===== config.mk =====
export PLATFORM = ihp-sg13g2
export DESIGN_NAME = bcd_scan_ctrl_flat
export DESIGN_NICKNAME = d
export VERILOG_FILES = /design/src/rtl/bcd_scan_ctrl_if.sv /design/src/rtl/bcd_scan_ctrl.sv /design/src/flat_wrapper.sv
export SDC_FILE = /design/constraint.sdc
export NUM_CORES = 1
export LEC_CHECK = 0
export BUFFER_PORTS_ARGS = -buffer_cell sg13g2_buf_2
export CELL_PAD_IN_SITES_DETAIL_PLACEMENT = 1
export CELL_PAD_IN_SITES_GLOBAL_PLACEMENT = 2
export CORE_ASPECT_RATIO = 1.2
export CORE_MARGIN = 20
export CORE_UTILIZATION = 41
export CTS_BUF_LIST = sg13g2_buf_4 sg13g2_buf_8
export CTS_CLUSTER_SIZE = 6
export DETAILED_ROUTE_END_ITERATION = 7
export HOLD_SLACK_MARGIN = 0.06
export PLACE_DENSITY_LB_ADDON = 0.1
export SLEW_MARGIN = 0
export SYNTH_ARGS = -nofsm -noshare
export SYNTH_HDL_FRONTEND = slang
export SYNTH_SLANG_ARGS = --single-unit

===== constraint.sdc =====
create_clock -name clk -period 3.75 [get_ports clk]
set_clock_uncertainty 0.1 [all_clocks]
set_input_delay 0.375 -clock clk [delete_from_list [all_inputs] [get_ports clk]]
set_output_delay 0.375 -clock clk [all_outputs]
set_load 0.05 [all_outputs]

===== src/rtl/bcd_scan_ctrl_if.sv =====
// rtl/bcd_scan_ctrl_if.sv - command and display bundle for the BCD scan controller
// Purpose: groups the counter commands and the counter/display outputs.
// Signals:
//   count_en, clear, load, load_val : commands into the controller
//   digits, wrap, load_err          : counter state and one-cycle status pulses
//   seg, an                         : multiplexed active-low 7-segment drive
// Modports: master drives commands and observes outputs; slave is the controller.
interface bcd_scan_ctrl_if;
  logic        count_en;
  logic        clear;
  logic        load;
  logic [15:0] load_val;
  logic [15:0] digits;
  logic        wrap;
  logic        load_err;
  logic [6:0]  seg;
  logic [3:0]  an;

  modport master (
    output count_en, clear, load, load_val,
    input  digits, wrap, load_err, seg, an
  );

  modport slave (
    input  count_en, clear, load, load_val,
    output digits, wrap, load_err, seg, an
  );
endinterface


===== src/rtl/bcd_scan_ctrl.sv =====
// rtl/bcd_scan_ctrl.sv - four-digit BCD counter with multiplexed 7-segment scan
// Purpose: BCD up-counter (clear > load > count_en) driving a time-multiplexed
//   active-low display; the scan runs freely off a SCAN_DIV-cycle prescaler.
// Ports:
//   clk   : system clock, rising edge
//   n_rst : asynchronous active-low reset
//   bus   : bcd_scan_ctrl_if.slave (commands in; digits, wrap, load_err, seg, an out)
// Parameter: SCAN_DIV (2..65535) clock cycles each digit is held active.
// Option: define BCD_BLANK_LEADING_ZEROS_EN to blank leading zeros on digits 3..1.
module bcd_scan_ctrl #(
  parameter int SCAN_DIV = 1000
) (
  input  logic            clk,
  input  logic            n_rst,
  bcd_scan_ctrl_if.slave  bus
);

  logic [15:0] digits_q;
  logic        wrap_q;
  logic        load_err_q;
  logic [15:0] pre_q;
  logic [15:0] pre_next;
  logic [1:0]  idx_q;
  logic [1:0]  idx_next;
  logic [3:0]  an_q;
  logic [6:0]  seg_q;

  logic [15:0] inc_val;
  logic        rollover;
  logic        carry;
  logic        load_ok;
  logic [3:0]  shown_digit;
  logic        blank;
  logic [6:0]  seg_next;

  function automatic logic [6:0] seg_code(input logic [3:0] d);
    case (d)
      4'd0:    seg_code = 7'b1000000;
      4'd1:    seg_code = 7'b1111001;
      4'd2:    seg_code = 7'b0100100;
      4'd3:    seg_code = 7'b0110000;
      4'd4:    seg_code = 7'b0011001;
      4'd5:    seg_code = 7'b0010010;
      4'd6:    seg_code = 7'b0000010;
      4'd7:    seg_code = 7'b1111000;
      4'd8:    seg_code = 7'b0000000;
      4'd9:    seg_code = 7'b0011000;
      default: seg_code = 7'b1111111;
    endcase
  endfunction

  // Ripple BCD increment: a digit advances only while every lower digit wraps 9->0.
  // A carry surviving all four digits means 9999 -> 0000.
  always_comb begin
    inc_val = digits_q;
    carry   = 1'b1;
    for (int i = 0; i < 4; i++) begin
      if (carry) begin
        if (digits_q[i*4 +: 4] == 4'd9) begin
          inc_val[i*4 +: 4] = 4'd0;
        end else begin
          inc_val[i*4 +: 4] = digits_q[i*4 +: 4] + 4'd1;
          carry = 1'b0;
        end
      end
    end
    rollover = carry;
  end

  always_comb begin
    load_ok = 1'b1;
    for (int i = 0; i < 4; i++) begin
      if (bus.load_val[i*4 +: 4] > 4'd9) load_ok = 1'b0;
    end
  end

  always_ff @(posedge clk or negedge n_rst) begin
    if (!n_rst) begin
      digits_q   <= 16'h0000;
      wrap_q     <= 1'b0;
      load_err_q <= 1'b0;
    end else begin
      wrap_q     <= 1'b0;
      load_err_q <= 1'b0;
      if (bus.clear) begin
        digits_q <= 16'h0000;
      end else if (bus.load) begin
        // A rejected load still consumes the cycle, so count_en is dropped.
        if (load_ok) digits_q <= bus.load_val;
        else         load_err_q <= 1'b1;
      end else if (bus.count_en) begin
        digits_q <= inc_val;
        wrap_q   <= rollover;
      end
    end
  end

  always_comb begin
    pre_next = pre_q + 16'd1;
    idx_next = idx_q;
    if (pre_q == 16'(SCAN_DIV - 1)) begin
      pre_next = 16'd0;
      idx_next = idx_q + 2'd1;
    end
  end

  // seg and an are both built from idx_next so they switch on the same edge;
  // seg samples the registered counter, hence one cycle behind a counter update.
  always_comb begin
    shown_digit = digits_q[idx_next*4 +: 4];
`ifdef BCD_BLANK_LEADING_ZEROS_EN
    blank = ((idx_next == 2'd3) && (digits_q[15:12] == 4'd0)) ||
            ((idx_next == 2'd2) && (digits_q[15:8]  == 8'd0)) ||
            ((idx_next == 2'd1) && (digits_q[15:4]  == 12'd0));
`else
    blank = 1'b0;
`endif
    seg_next = blank ? 7'b1111111 : seg_code(shown_digit);
  end

  always_ff @(posedge clk or negedge n_rst) begin
    if (!n_rst) begin
      pre_q <= 16'd0;
      idx_q <= 2'd0;
      an_q  <= 4'b1110;
      seg_q <= 7'b1000000;
    end else begin
      pre_q <= pre_next;
      idx_q <= idx_next;
      an_q  <= ~(4'b0001 << idx_next);
      seg_q <= seg_next;
    end
  end

  assign bus.digits   = digits_q;
  assign bus.wrap     = wrap_q;
  assign bus.load_err = load_err_q;
  assign bus.seg      = seg_q;
  assign bus.an       = an_q;

endmodule


===== src/flat_wrapper.sv =====
// flat-port wrapper written by rule: the top's interface ports become plain ports
module bcd_scan_ctrl_flat 
#(
  parameter int SCAN_DIV = 1000
)
  (clk, n_rst, bus_count_en, bus_clear, bus_load, bus_load_val, bus_digits, bus_wrap, bus_load_err, bus_seg, bus_an);
  bcd_scan_ctrl_if bus_i ();
  input  logic clk;
  input  logic n_rst;
  input wire logic [$bits(bus_i.count_en)-1:0] bus_count_en;
  input wire logic [$bits(bus_i.clear)-1:0] bus_clear;
  input wire logic [$bits(bus_i.load)-1:0] bus_load;
  input wire logic [$bits(bus_i.load_val)-1:0] bus_load_val;
  output wire logic [$bits(bus_i.digits)-1:0] bus_digits;
  output wire logic [$bits(bus_i.wrap)-1:0] bus_wrap;
  output wire logic [$bits(bus_i.load_err)-1:0] bus_load_err;
  output wire logic [$bits(bus_i.seg)-1:0] bus_seg;
  output wire logic [$bits(bus_i.an)-1:0] bus_an;
  assign bus_i.count_en = bus_count_en;
  assign bus_i.clear = bus_clear;
  assign bus_i.load = bus_load;
  assign bus_i.load_val = bus_load_val;
  assign bus_digits = bus_i.digits;
  assign bus_wrap = bus_i.wrap;
  assign bus_load_err = bus_i.load_err;
  assign bus_seg = bus_i.seg;
  assign bus_an = bus_i.an;
  bcd_scan_ctrl #(.SCAN_DIV(SCAN_DIV)) u_core (.clk(clk), .n_rst(n_rst), .bus(bus_i));
endmodule

==> out/results.ini, run 1 <==
[setup_path]
path_cells = and3_1, and4_1, buf_1, nand4_1, a21oi_1, or2_1, o21ai_1, a221oi_1
worst_path_dominant_cell_family = simple AND/OR/NAND/NOR gates
criticalPathCategory = reg -> reg
worstRegToRegCells = 8
crit_path_max_fanout = 8
worst_ep_required_time_ns = 3.74
setup_slack_of_the_worst_register_to_register_path_ns = 1.92
worstPathArrival_ns = 1.81
cpPeakStageDelay_ns = 0.30
critical_path.reg2reg.startpoint = u_core.pre_q[0]
timing.critical_path.buf_inv = 1
timing.rr.end = u_core.bus.seg[6]
critPathSlowestCell = sg13g2_and4_1
worst_setup_path_end_kind = flop
timing.critical_path.from_type = flop

[grt]
wire_length_of_the_first_global_routing_pass_mm = 17.3
antenna_found_initial = 0
first_global_vias = 2591
maximum_number_of_pins_on_one_net_before_global_route_repair = 9
globalRoute.totalOverflow = 0
groute.usage.overall = 0.0671

[outcome]
status = finished, final reports clean

[die]
dieHeight_um = 162
initial_utilization = 0.428
io_pins = 50
dieArea_sq_mm = 0.0229
die_w_um = 142
placementRows = 31
tapCellCount = 0
floorplan.core_area_sq_mm = 0.0119

[yosys]
synth.yosys.seq_area_share = 0.453
yosys_warnings = 1
syn-mean-instance-area_sq_um = 15.3
synth.ff_latch_count = 47
netlist_top_cells_area = sg13g2_dfrbpq_1 45%, sg13g2_o21ai_1 7.7%, sg13g2_a21oi_1 5.4%
syn-instance-count = 331
synth_flop_cell = sg13g2_dfrbpq_1
post-synth-top-count-cell = sg13g2_dfrbpq_1
yosysUniqueCellTypes = 34
synth.top_cell.area_share = 0.453
syn_area_sq_mm = 0.00508
synth_top_cell_by_area = sg13g2_dfrbpq_1
synth.net_count = 352
post_synth_top_cells = 47 x sg13g2_dfrbpq_1, 43 x sg13g2_o21ai_1, 34 x sg13g2_nor2_1, 30 x sg13g2_a21oi_1

[timing]
timing_worst_slew_pin_value_ns = 0.299
final_min_period_over_clock_period = 0.487
rsz0062_at_grt = no
whs_ns = 0.188
final_setup_vio_count = 0
drv_fanout = 0
slew_headroom = 0.881
final_max_slew_viol_count = 0
setup_total_negative_slack_ns = 0
timing.fmax_ghz = 0.548
final_period_minus_worst_setup_slack_ns = 1.83
number_of_hold_violations_in_the_final_report = 0

[finish]
post_route_cells_drive_above_1_share = 0.165
final_cell_area_sq_mm = 0.00559
diodes = 0
final_util = 0.471
area_delta_synth_final_pct = 10.1
design.final.nets = 415

[clocking]
post-cts-setup-buffers = 0
cts_tree = done
cts_made_buffers = 9
cts-resized-gates = 0
clock_tree.root_cell = sg13g2_buf_4
clkTransAtPathRegs_ns = 0.05
clockBufferDepth = 2
clock_tree.htree_level_count = 3
clkLatencyLatePin_ns = 0.23
postCtsHoldBufs = 0
cts.sink_count = 47

[detailed_routing]
detail_route.first_pass.iterations = 4
drt-initial-drc-count = 113
drt.antenna.violating_nets = 0
post_drt_wl_per_cell_um = 27.4
drc = 0
dr_total_vias = 2449
drt-vias-per-instance = 6.23
postRouteWirelength_mm = 10.8

[run]
maxCapViolCount = 0

[power]
worst_ir_drop_vdd_mv = 1.48
cellLeakagePower_uw = 0.378
power_per_cell_area_mw_per_mm2 = 202

[worst_hold_path]
timing.hold.worst_endpoint = u_core.pre_q[15]
timing.hold.worst_path_depth = 1
holdCritPathClass = reg -> reg
hp-start = u_core.pre_q[15]

[place]
detailedPlacementHpwl_mm = 8.46
port-buffer-count = 49
gp_routability_congestion = 0.507
placedInstanceArea_sq_mm = 0.00545

==> sequential cells by signal, indices dropped and copies added, names as in the netlist <==
signal / count
u_core.bus.digits: 16
u_core.pre_q: 16
u_core.bus.seg: 7
u_core.bus.an: 4
u_core.idx_q: 2
u_core.bus.load_err: 1
u_core.bus.wrap: 1
==> worst max-delay path by stage <==
stage          slack [ns]               endpoint                  from  depth (start not counted)
5_1_grt              1.76      u_core.bus.seg[3]       u_core.pre_q[0]                          8
2_1_floorplan        2.23  u_core.bus.digits[13]  u_core.bus.digits[0]                          8
6_report             1.92      u_core.bus.seg[6]       u_core.pre_q[0]                          8
4_1_cts              1.91      u_core.bus.seg[3]       u_core.pre_q[0]                          8
3_3_place_gp         1.99   u_core.bus.digits[9]       bus_load_val[2]                          9
3_5_place_dp         1.94      u_core.bus.seg[6]       u_core.pre_q[0]                          8
==> per-stage QoR <==
step	instances	setup slack [ns]	power (uW)
2_1_floorplan	331	2.23	873
3_3_place_gp	383	1.99	942
3_5_place_dp	383	1.94	943
4_1_cts	393	1.91	1140
5_1_grt	393	1.76	1170
6_report	393	1.92	1130
==> cells by family after synthesis <==
kind of cell | count (synthesis) | synth area share
AO/OA/AOI/OAI | 94 | 0.180
flip-flops | 47 | 0.453
buffers and inverters | 38 | 0.0661
multiplexers | 5 | 0.0179
AND/OR/NAND/NOR | 128 | 0.228
XOR/XNOR | 19 | 0.0543
==> where the power goes <==
group / internal (uW) / total (uW) / switching [uW]
Combinational: 60.3 / 190 / 129
Sequential: 717 / 742 / 25.4
Clock: 89.0 / 196 / 107
Total: 866 / 1130 / 262
==> cell usage in the layout (no fill, tap or decap) <==
master,synthesis,routed
sg13g2_nor2_2,3,3
sg13g2_and3_1,2,2
sg13g2_buf_4,4,9
sg13g2_nor3_2,1,1
sg13g2_nor2b_1,9,9
sg13g2_nand3_1,7,7
sg13g2_a21oi_2,1,1
sg13g2_nor4_2,1,1
sg13g2_buf_2,4,49
sg13g2_nor4_1,9,9
sg13g2_dfrbpq_1,47,47
sg13g2_nor2_1,34,34
sg13g2_a22oi_1,11,11
sg13g2_a21o_1,6,6
sg13g2_nor3_1,13,13
sg13g2_nor2b_2,1,1
sg13g2_a221oi_1,3,3
sg13g2_mux2_1,5,5
sg13g2_inv_1,17,18
sg13g2_and2_1,4,4
sg13g2_nand2_1,17,17
sg13g2_or4_1,1,1
sg13g2_nand4_1,7,7
sg13g2_nand2b_1,5,5
sg13g2_xnor2_1,15,15
sg13g2_or2_1,10,10
sg13g2_buf_1,11,24
sg13g2_a21oi_1,30,30
sg13g2_o21ai_1,43,43
sg13g2_nand3b_1,2,2
sg13g2_xor2_1,4,4
sg13g2_and4_1,2,2
==> final cells by class <==
cell class | count | area [sq um]
Clock buffer | 9 | 131
Clock inverter | 1 | 5.44
Fill cell | 850 | 6280
Inverter | 17 | 92.5
Multi-Input combinational cell | 246 | 2440
Sequential cell | 47 | 2300
Timing Repair Buffer | 73 | 619
==> worst register-to-register path: cells and delay by family, from the launching register on <==
family,cells,stage delay [ns]
and+or+nand+nor,4,0.82
DFF,1,0.23
buffers and inverters,1,0.18
AOI/OAI and AO/OA,3,0.36
==> per-layer routing <==
metal	global-route usage	wire (um)	vias up	part of all wire
Metal5	0	27	-	0.0025
Metal4	0	231	3	0.021
Metal3	0.0953	4380	29	0.41
Metal2	0.184	6130	1102	0.57
Metal1	-	-	1315	-
(Power assumes the default switching activity.)
==> inputs of run 2 (changes only) <==
--- a/config.mk
+++ b/config.mk
@@ -10,7 +10,7 @@
 export CELL_PAD_IN_SITES_GLOBAL_PLACEMENT = 2
 export CORE_ASPECT_RATIO = 1.2
 export CORE_MARGIN = 20
-export CORE_UTILIZATION = 41
+export CORE_UTILIZATION = 38
 export CTS_BUF_LIST = sg13g2_buf_4 sg13g2_buf_8
 export CTS_CLUSTER_SIZE = 6
 export DETAILED_ROUTE_END_ITERATION = 7
==> constraint.sdc (replaced) <==
create_clock -name clk -period 1.9 [get_ports clk]
set_clock_uncertainty 0.1 [all_clocks]
set_input_delay 0.19 -clock clk [delete_from_list [all_inputs] [get_ports clk]]
set_output_delay 0.19 -clock clk [all_outputs]
set_load 0.05 [all_outputs]
==> out/results.ini, run 2 (synthesis results as in run 1) <==
[timing]
final_setup_vio_count = 0  ; unchanged
slew_headroom = 0.878  ; -0.00233
timing_worst_slew_pin_value_ns = 0.305  ; +0.00585 ns
rsz0062_at_grt = no
drv_fanout = 0  ; unchanged
whs_ns = 0.0740  ; -0.114 ns
timing.fmax_ghz = 0.586  ; +6.9%
final_min_period_over_clock_period = 0.899  ; +0.412
setup_total_negative_slack_ns = 0  ; unchanged
final_max_slew_viol_count = 0  ; unchanged
final_period_minus_worst_setup_slack_ns = 1.71  ; -0.118 ns
number_of_hold_violations_in_the_final_report = 0  ; unchanged

[grt]
antenna_found_initial = 0  ; unchanged
wire_length_of_the_first_global_routing_pass_mm = 17.9  ; +3.5%
groute.usage.overall = 0.0642  ; -0.00294
maximum_number_of_pins_on_one_net_before_global_route_repair = 9  ; unchanged
first_global_vias = 2737  ; +5.6%
globalRoute.totalOverflow = 0  ; unchanged

[clocking]
cts_made_buffers = 9  ; unchanged
clkTransAtPathRegs_ns = 0.05  ; about the same
clock_tree.htree_level_count = 3  ; unchanged
cts.sink_count = 47  ; unchanged
clockBufferDepth = 2  ; unchanged
clkLatencyLatePin_ns = 0.23  ; about the same
cts_tree = done
clock_tree.root_cell = sg13g2_buf_4

[finish]
diodes = 0  ; unchanged
final_util = 0.450  ; -0.0213
most_common_cell_after_layout_fill_and_taps_aside = sg13g2_buf_2
area_delta_synth_final_pct = 12.6
mostFrequentLayoutCells = 52 x sg13g2_buf_2, 47 x sg13g2_dfrbpq_1, 43 x sg13g2_o21ai_1
post_route_cells_drive_above_1_share = 0.178  ; +0.0128
design.final.nets = 426  ; +2.7%

[worst_hold_path]
holdCritPathClass = in -> async

[detailed_routing]
postRouteWirelength_mm = 11.0  ; +2.4%
detail_route.first_pass.iterations = 4  ; unchanged
drt-initial-drc-count = 94  ; -17%
post_drt_wl_per_cell_um = 27.3  ; -0.37%
dr_total_vias = 2570  ; +4.9%
drc = 0  ; unchanged
drt-vias-per-instance = 6.36  ; +2.1%
drt.antenna.violating_nets = 0  ; unchanged

[die]
dieArea_sq_mm = 0.0243  ; +5.8%
placementRows = 32  ; +3.2%
floorplan.core_area_sq_mm = 0.0127  ; +7.1%
tapCellCount = 0  ; unchanged
initial_utilization = 0.399  ; -0.0285
dieHeight_um = 167  ; +2.9%
io_pins = 50  ; unchanged
die_w_um = 146  ; +2.8%

[setup_path]
worstPathArrival_ns = 1.69  ; -0.12 ns
worst_setup_path_end_kind = flop
timing.critical_path.from_type = flop
worst_ep_required_time_ns = 1.88  ; -1.86 ns
crit_path_max_fanout = 5  ; -3
criticalPathCategory = reg -> reg

[place]
gp_routability_congestion = 0.521  ; +2.7%
detailedPlacementHpwl_mm = 8.68  ; +2.6%
port-buffer-count = 49  ; unchanged

[outcome]
status = finished, final reports clean

[power]
power_per_cell_area_mw_per_mm2 = 391  ; +94%
cellLeakagePower_uw = 0.427  ; +13%
worst_ir_drop_vdd_mv = 2.43  ; +65%

[run]
maxCapViolCount = 0  ; unchanged

[run 2: cell count changes in the layout (fill, tap and decap cells not counted)]
cell	before	now
sg13g2_or2_2	0	2
sg13g2_a21o_1	6	5
sg13g2_a21o_2	0	1
sg13g2_buf_2	49	52
sg13g2_and4_1	2	1
sg13g2_or2_1	10	8
sg13g2_and4_2	0	1
sg13g2_buf_1	24	28
sg13g2_dlygate4sd3_1	0	4
[run 2: critical path: stages (launching register included)]
cell             delay [ns]
sg13g2_dfrbpq_1        0.23
sg13g2_nand4_1         0.20
sg13g2_or2_1           0.21
sg13g2_buf_1           0.14
sg13g2_o21ai_1         0.12
sg13g2_a22oi_1         0.12
sg13g2_nor2_1          0.18
sg13g2_nor2_2          0.11
sg13g2_a221oi_1        0.16
[run 2: cell type report]
class | count | area [sq um]
Fill cell | 897 | 7000
Clock inverter | 1 | 5.44
Clock buffer | 9 | 131
Timing Repair Buffer | 84 | 740
Multi-Input combinational cell | 246 | 2450
Inverter | 17 | 92.5
Sequential cell | 47 | 2300
[run 2: layer usage]
metal / track usage / wire length (um)
Metal5: 0 / 0
Metal2: 0.168 / 6110
Metal3: 0.0959 / 4710
Metal4: 0.00226 / 216
[run 2: timing repair]
item	in CTS	in global routing
endpoints found under the setup margin	0	3
hold buffers	4	0
hold endpoints to repair	4	0
setup buffers	0	2
gates resized for setup	0	5
[run 2: final timing paths]
path                                  start                    end  slack, ns  cells past startpoint
max in group asynchronous             n_rst        u_core.pre_q[8]       1.06                      3
min in group clk           bus_load_val[13]  u_core.bus.digits[13]       0.08                      3
min                                   n_rst   u_core.bus.digits[3]       0.07                      1
min reg2reg                 u_core.pre_q[2]        u_core.pre_q[2]       0.19                      1
max                         u_core.pre_q[8]      u_core.bus.seg[3]       0.19                      8
max reg2reg                 u_core.pre_q[8]      u_core.bus.seg[3]       0.19                      8
[run 2: where the power goes]
group	internal [uW]	switching, uW
clock	176	209
combinational	126	262
sequential	1410	47.5
[run 2: stage by stage]
| step | instance area (sq um) | instances | power, uW | worst slack [ns] |
|---|---|---|---|---|
| 2_1_floorplan | 5080 | 331 | 1720 | 0.380 |
| 3_3_place_gp | 5490 | 388 | 1870 | 0.185 |
| 3_5_place_dp | 5490 | 388 | 1870 | 0.111 |
| 4_1_cts | 5700 | 402 | 2260 | 0.0920 |
| 5_1_grt | 5720 | 404 | 2330 | 0.0539 |
| 6_report | 5720 | 404 | 2240 | 0.193 |
==> inputs of run 3 (changes only) <==
--- a/config.mk
+++ b/config.mk
@@ -5,16 +5,19 @@
 export SDC_FILE = /design/constraint.sdc
 export NUM_CORES = 1
 export LEC_CHECK = 0
+export ABC_AREA = 1
 export BUFFER_PORTS_ARGS = -buffer_cell sg13g2_buf_2
 export CELL_PAD_IN_SITES_DETAIL_PLACEMENT = 1
 export CELL_PAD_IN_SITES_GLOBAL_PLACEMENT = 2
 export CORE_ASPECT_RATIO = 1.2
 export CORE_MARGIN = 20
-export CORE_UTILIZATION = 38
+export CORE_UTILIZATION = 36
 export CTS_BUF_LIST = sg13g2_buf_4 sg13g2_buf_8
 export CTS_CLUSTER_SIZE = 6
 export DETAILED_ROUTE_END_ITERATION = 7
+export GPL_TIMING_DRIVEN = 0
 export HOLD_SLACK_MARGIN = 0.06
+export MAX_ROUTING_LAYER = Metal4
 export PLACE_DENSITY_LB_ADDON = 0.1
 export SLEW_MARGIN = 0
 export SYNTH_ARGS = -nofsm -noshare
==> out/results.ini, run 3 <==
[clocking]
cts_made_buffers = 9  ; unchanged
clkTransAtPathRegs_ns = 0.05  ; about the same
cts.sink_count = 47  ; unchanged
clockBufferDepth = 2  ; unchanged
clock_tree.htree_level_count = 3  ; unchanged
clkLatencyLatePin_ns = 0.23  ; about the same
cts_tree = done
clock_tree.root_cell = sg13g2_buf_4

[setup_path]
critPathSlowestCell = sg13g2_dfrbpq_1
crit_path_max_fanout = 6  ; +1
path_cells = nand3_1, nor3_2, nand3_1, buf_1, nand2_2, nor3_1, nor2_1, nand3_1, nor2_1, nand2_1, nand2_2, nor2_2
criticalPathCategory = reg -> reg
worst_ep_required_time_ns = 1.92  ; +0.04 ns
timing.critical_path.buf_inv = 1  ; unchanged
worst_path_dominant_cell_family = simple AND/OR/NAND/NOR gates
crit_path_frequent_cell = sg13g2_nand3_1
worstPathArrival_ns = 1.74  ; +0.05 ns
setup_slack_of_the_worst_register_to_register_path_ns = 0.18  ; about the same
worstRegToRegCells = 12  ; +4
timing.rr.end = u_core.bus.seg[6]
timing.critical_path.from_type = flop
critical_path.reg2reg.startpoint = u_core.pre_q[1]
cpPeakStageDelay_ns = 0.21  ; -0.02 ns
worst_setup_path_end_kind = flop

[finish]
mostFrequentLayoutCells = 50 x sg13g2_buf_2, 47 x sg13g2_nor2_1, 45 x sg13g2_nand2_1, 45 x sg13g2_dfrbpq_1, 42 x sg13g2_inv_1
most_common_cell_after_layout_fill_and_taps_aside = sg13g2_buf_2
final_util = 0.448  ; -0.00135
diodes = 0  ; unchanged
fillerInstances = 878  ; -2.1%
area_delta_synth_final_pct = 18.3
post_route_cells_drive_above_1_share = 0.227  ; +0.0488
design.final.nets = 414  ; -2.8%

[detailed_routing]
dr_total_vias = 2193  ; -15%
post_drt_wl_per_cell_um = 24.7  ; -9.5%
detail_route.first_pass.iterations = 4  ; unchanged
postRouteWirelength_mm = 9.68  ; -12%
drt-initial-drc-count = 90  ; -4.3%
drc = 0  ; unchanged
drt.antenna.violating_nets = 0  ; unchanged
drt-vias-per-instance = 5.59  ; -12%

[yosys]
syn-mean-instance-area_sq_um = 14.6  ; -4.6%
yosys_warnings = 1  ; unchanged
syn_area_sq_mm = 0.00452  ; -11%
synth_top_cell_by_area = sg13g2_dfrbpq_1
synth.top_cell.area_share = 0.509  ; +0.0559
synth_flop_cell = sg13g2_dfrbpq_1
synth.ff_latch_count = 47  ; unchanged
post-synth-top-count-cell = sg13g2_nor2_1
synth.yosys.seq_area_share = 0.509  ; +0.0559
synth.net_count = 330  ; -6.3%
netlist_top_cells_area = sg13g2_dfrbpq_1 51%, sg13g2_nor2_1 8.0%, sg13g2_nand2_1 7.4%
syn-instance-count = 309  ; -6.6%
post_synth_top_cells = 50 x sg13g2_nor2_1, 47 x sg13g2_dfrbpq_1, 46 x sg13g2_nand2_1, 42 x sg13g2_inv_1, 17 x sg13g2_nand3_1
yosysUniqueCellTypes = 24  ; -29%

[timing]
final_max_slew_viol_count = 0  ; unchanged
final_period_minus_worst_setup_slack_ns = 1.72  ; +0.0145 ns
timing.fmax_ghz = 0.581  ; -0.84%
setup_total_negative_slack_ns = 0  ; unchanged
final_min_period_over_clock_period = 0.906  ; +0.00763
timing_worst_slew_pin_value_ns = 0.370  ; +0.0652 ns
drv_fanout = 0  ; unchanged
final_setup_vio_count = 0  ; unchanged
number_of_hold_violations_in_the_final_report = 0  ; unchanged
slew_headroom = 0.852  ; -0.0260

[grt]
antenna_found_initial = 0  ; unchanged
globalRoute.totalOverflow = 0  ; unchanged
maximum_number_of_pins_on_one_net_before_global_route_repair = 9  ; unchanged
groute.usage.overall = 0.0824  ; +0.0182
first_global_vias = 2326  ; -15%
wire_length_of_the_first_global_routing_pass_mm = 15.0  ; -16%

[worst_hold_path]
holdCritPathClass = in -> reg
hp-start = bus_load_val[1]
timing.hold.worst_path_depth = 3
timing.hold.worst_endpoint = u_core.bus.digits[1]

[die]
initial_utilization = 0.379  ; -0.0202
io_pins = 50  ; unchanged
die_w_um = 142  ; -2.2%
dieArea_sq_mm = 0.0232  ; -4.5%
placementRows = 31  ; -3.1%
dieHeight_um = 163  ; -2.3%
tapCellCount = 0  ; unchanged
floorplan.core_area_sq_mm = 0.0119  ; -6.2%

[power]
cellLeakagePower_uw = 0.397  ; -7.1%
power_per_cell_area_mw_per_mm2 = 455  ; +16%
worst_ir_drop_vdd_mv = 4.61  ; +90%

[place]
detailedPlacementHpwl_mm = 7.64  ; -12%
port-buffer-count = 49  ; unchanged
gp_routability_congestion = 0.651  ; +25%

[outcome]
status = finished, final reports clean

[run]
maxCapViolCount = 0  ; unchanged

-- run 3: metrics by stage --
| stage | instance area, sq um | hold slack (ns) | total power [uW] | std cells | worst slack (ns) |
|---|---|---|---|---|---|
| floorplan | 4520 | 0.160 | 1870 | 309 | 0.393 |
| global placement | 4970 | 0.171 | 2030 | 358 | 0.00312 |
| detailed placement | 5040 | 0.174 | 2040 | 368 | -0.264 |
| CTS | 5210 | 0.0646 | 2450 | 380 | 0.0723 |
| global route | 5350 | 0.0714 | 2550 | 392 | -0.0178 |
| finish | 5350 | 0.0860 | 2430 | 392 | 0.178 |
-- run 3: area by class of cell --
cell class,count,area (sq um),area share
Inverter,43,238,0.0445
Clock inverter,1,5.44,0.00102
Multi-Input combinational cell,217,1990,0.372
Buffer,2,16.3,0.00305
Clock buffer,9,131,0.0244
Timing Repair Buffer,73,662,0.124
Sequential cell,47,2310,0.431
-- run 3: cells by family after synthesis --
group,Yosys count,share of synthesized area
buffers and inverters,45,0.0558
xor gates and xnor gates,15,0.0482
DFF,47,0.509
and+or+nand+nor,161,0.299
AOI/OAI and AO/OA,41,0.0882
-- run 3: how the worst max path moves through the flow --
stage                          from               endpoint  slack, ns  cells past startpoint
CTS                 u_core.pre_q[0]      u_core.bus.seg[6]       0.07                     12
floorplan           u_core.pre_q[0]       u_core.pre_q[15]       0.39                     12
finish              u_core.pre_q[1]      u_core.bus.seg[6]       0.18                     12
global placement           bus_load  u_core.bus.digits[15]      0.003                     12
detailed placement         bus_load  u_core.bus.digits[13]      -0.26                     14
global route        u_core.pre_q[5]      u_core.bus.seg[5]      -0.02                     15
-- run 3: layer usage --
layer	up-vias	track usage	wire length, um
Metal3	8	0.0867	4060
Metal1	1205	-	-
Metal5	-	-	0
Metal2	980	0.159	5600
Metal4	0	0	31
-- run 3: worst min-delay path, delay by kind of cell --
kind / cells / cell delay, ns
AO/OA/AOI/OAI: 2 / 0.14
buffers and inverters: 1 / 0.06
-- run 3: what timing repair did --
item                                    4_1_cts  5_1_grt
resized for setup                             1        8
cloned                                        0        0
pin swaps                                     0        8
endpoints found under the setup margin        4       13
setup buffers                                 0       10
hold endpoints to repair                      2        2
hold buffers                                  2        2
-- run 3: report_power, final --
part           total [uW]  switching (uW)  internal, uW
sequential           1520            62.5          1460
clock                 399             223           176
combinational         513             353           160
total                2430             638          1790
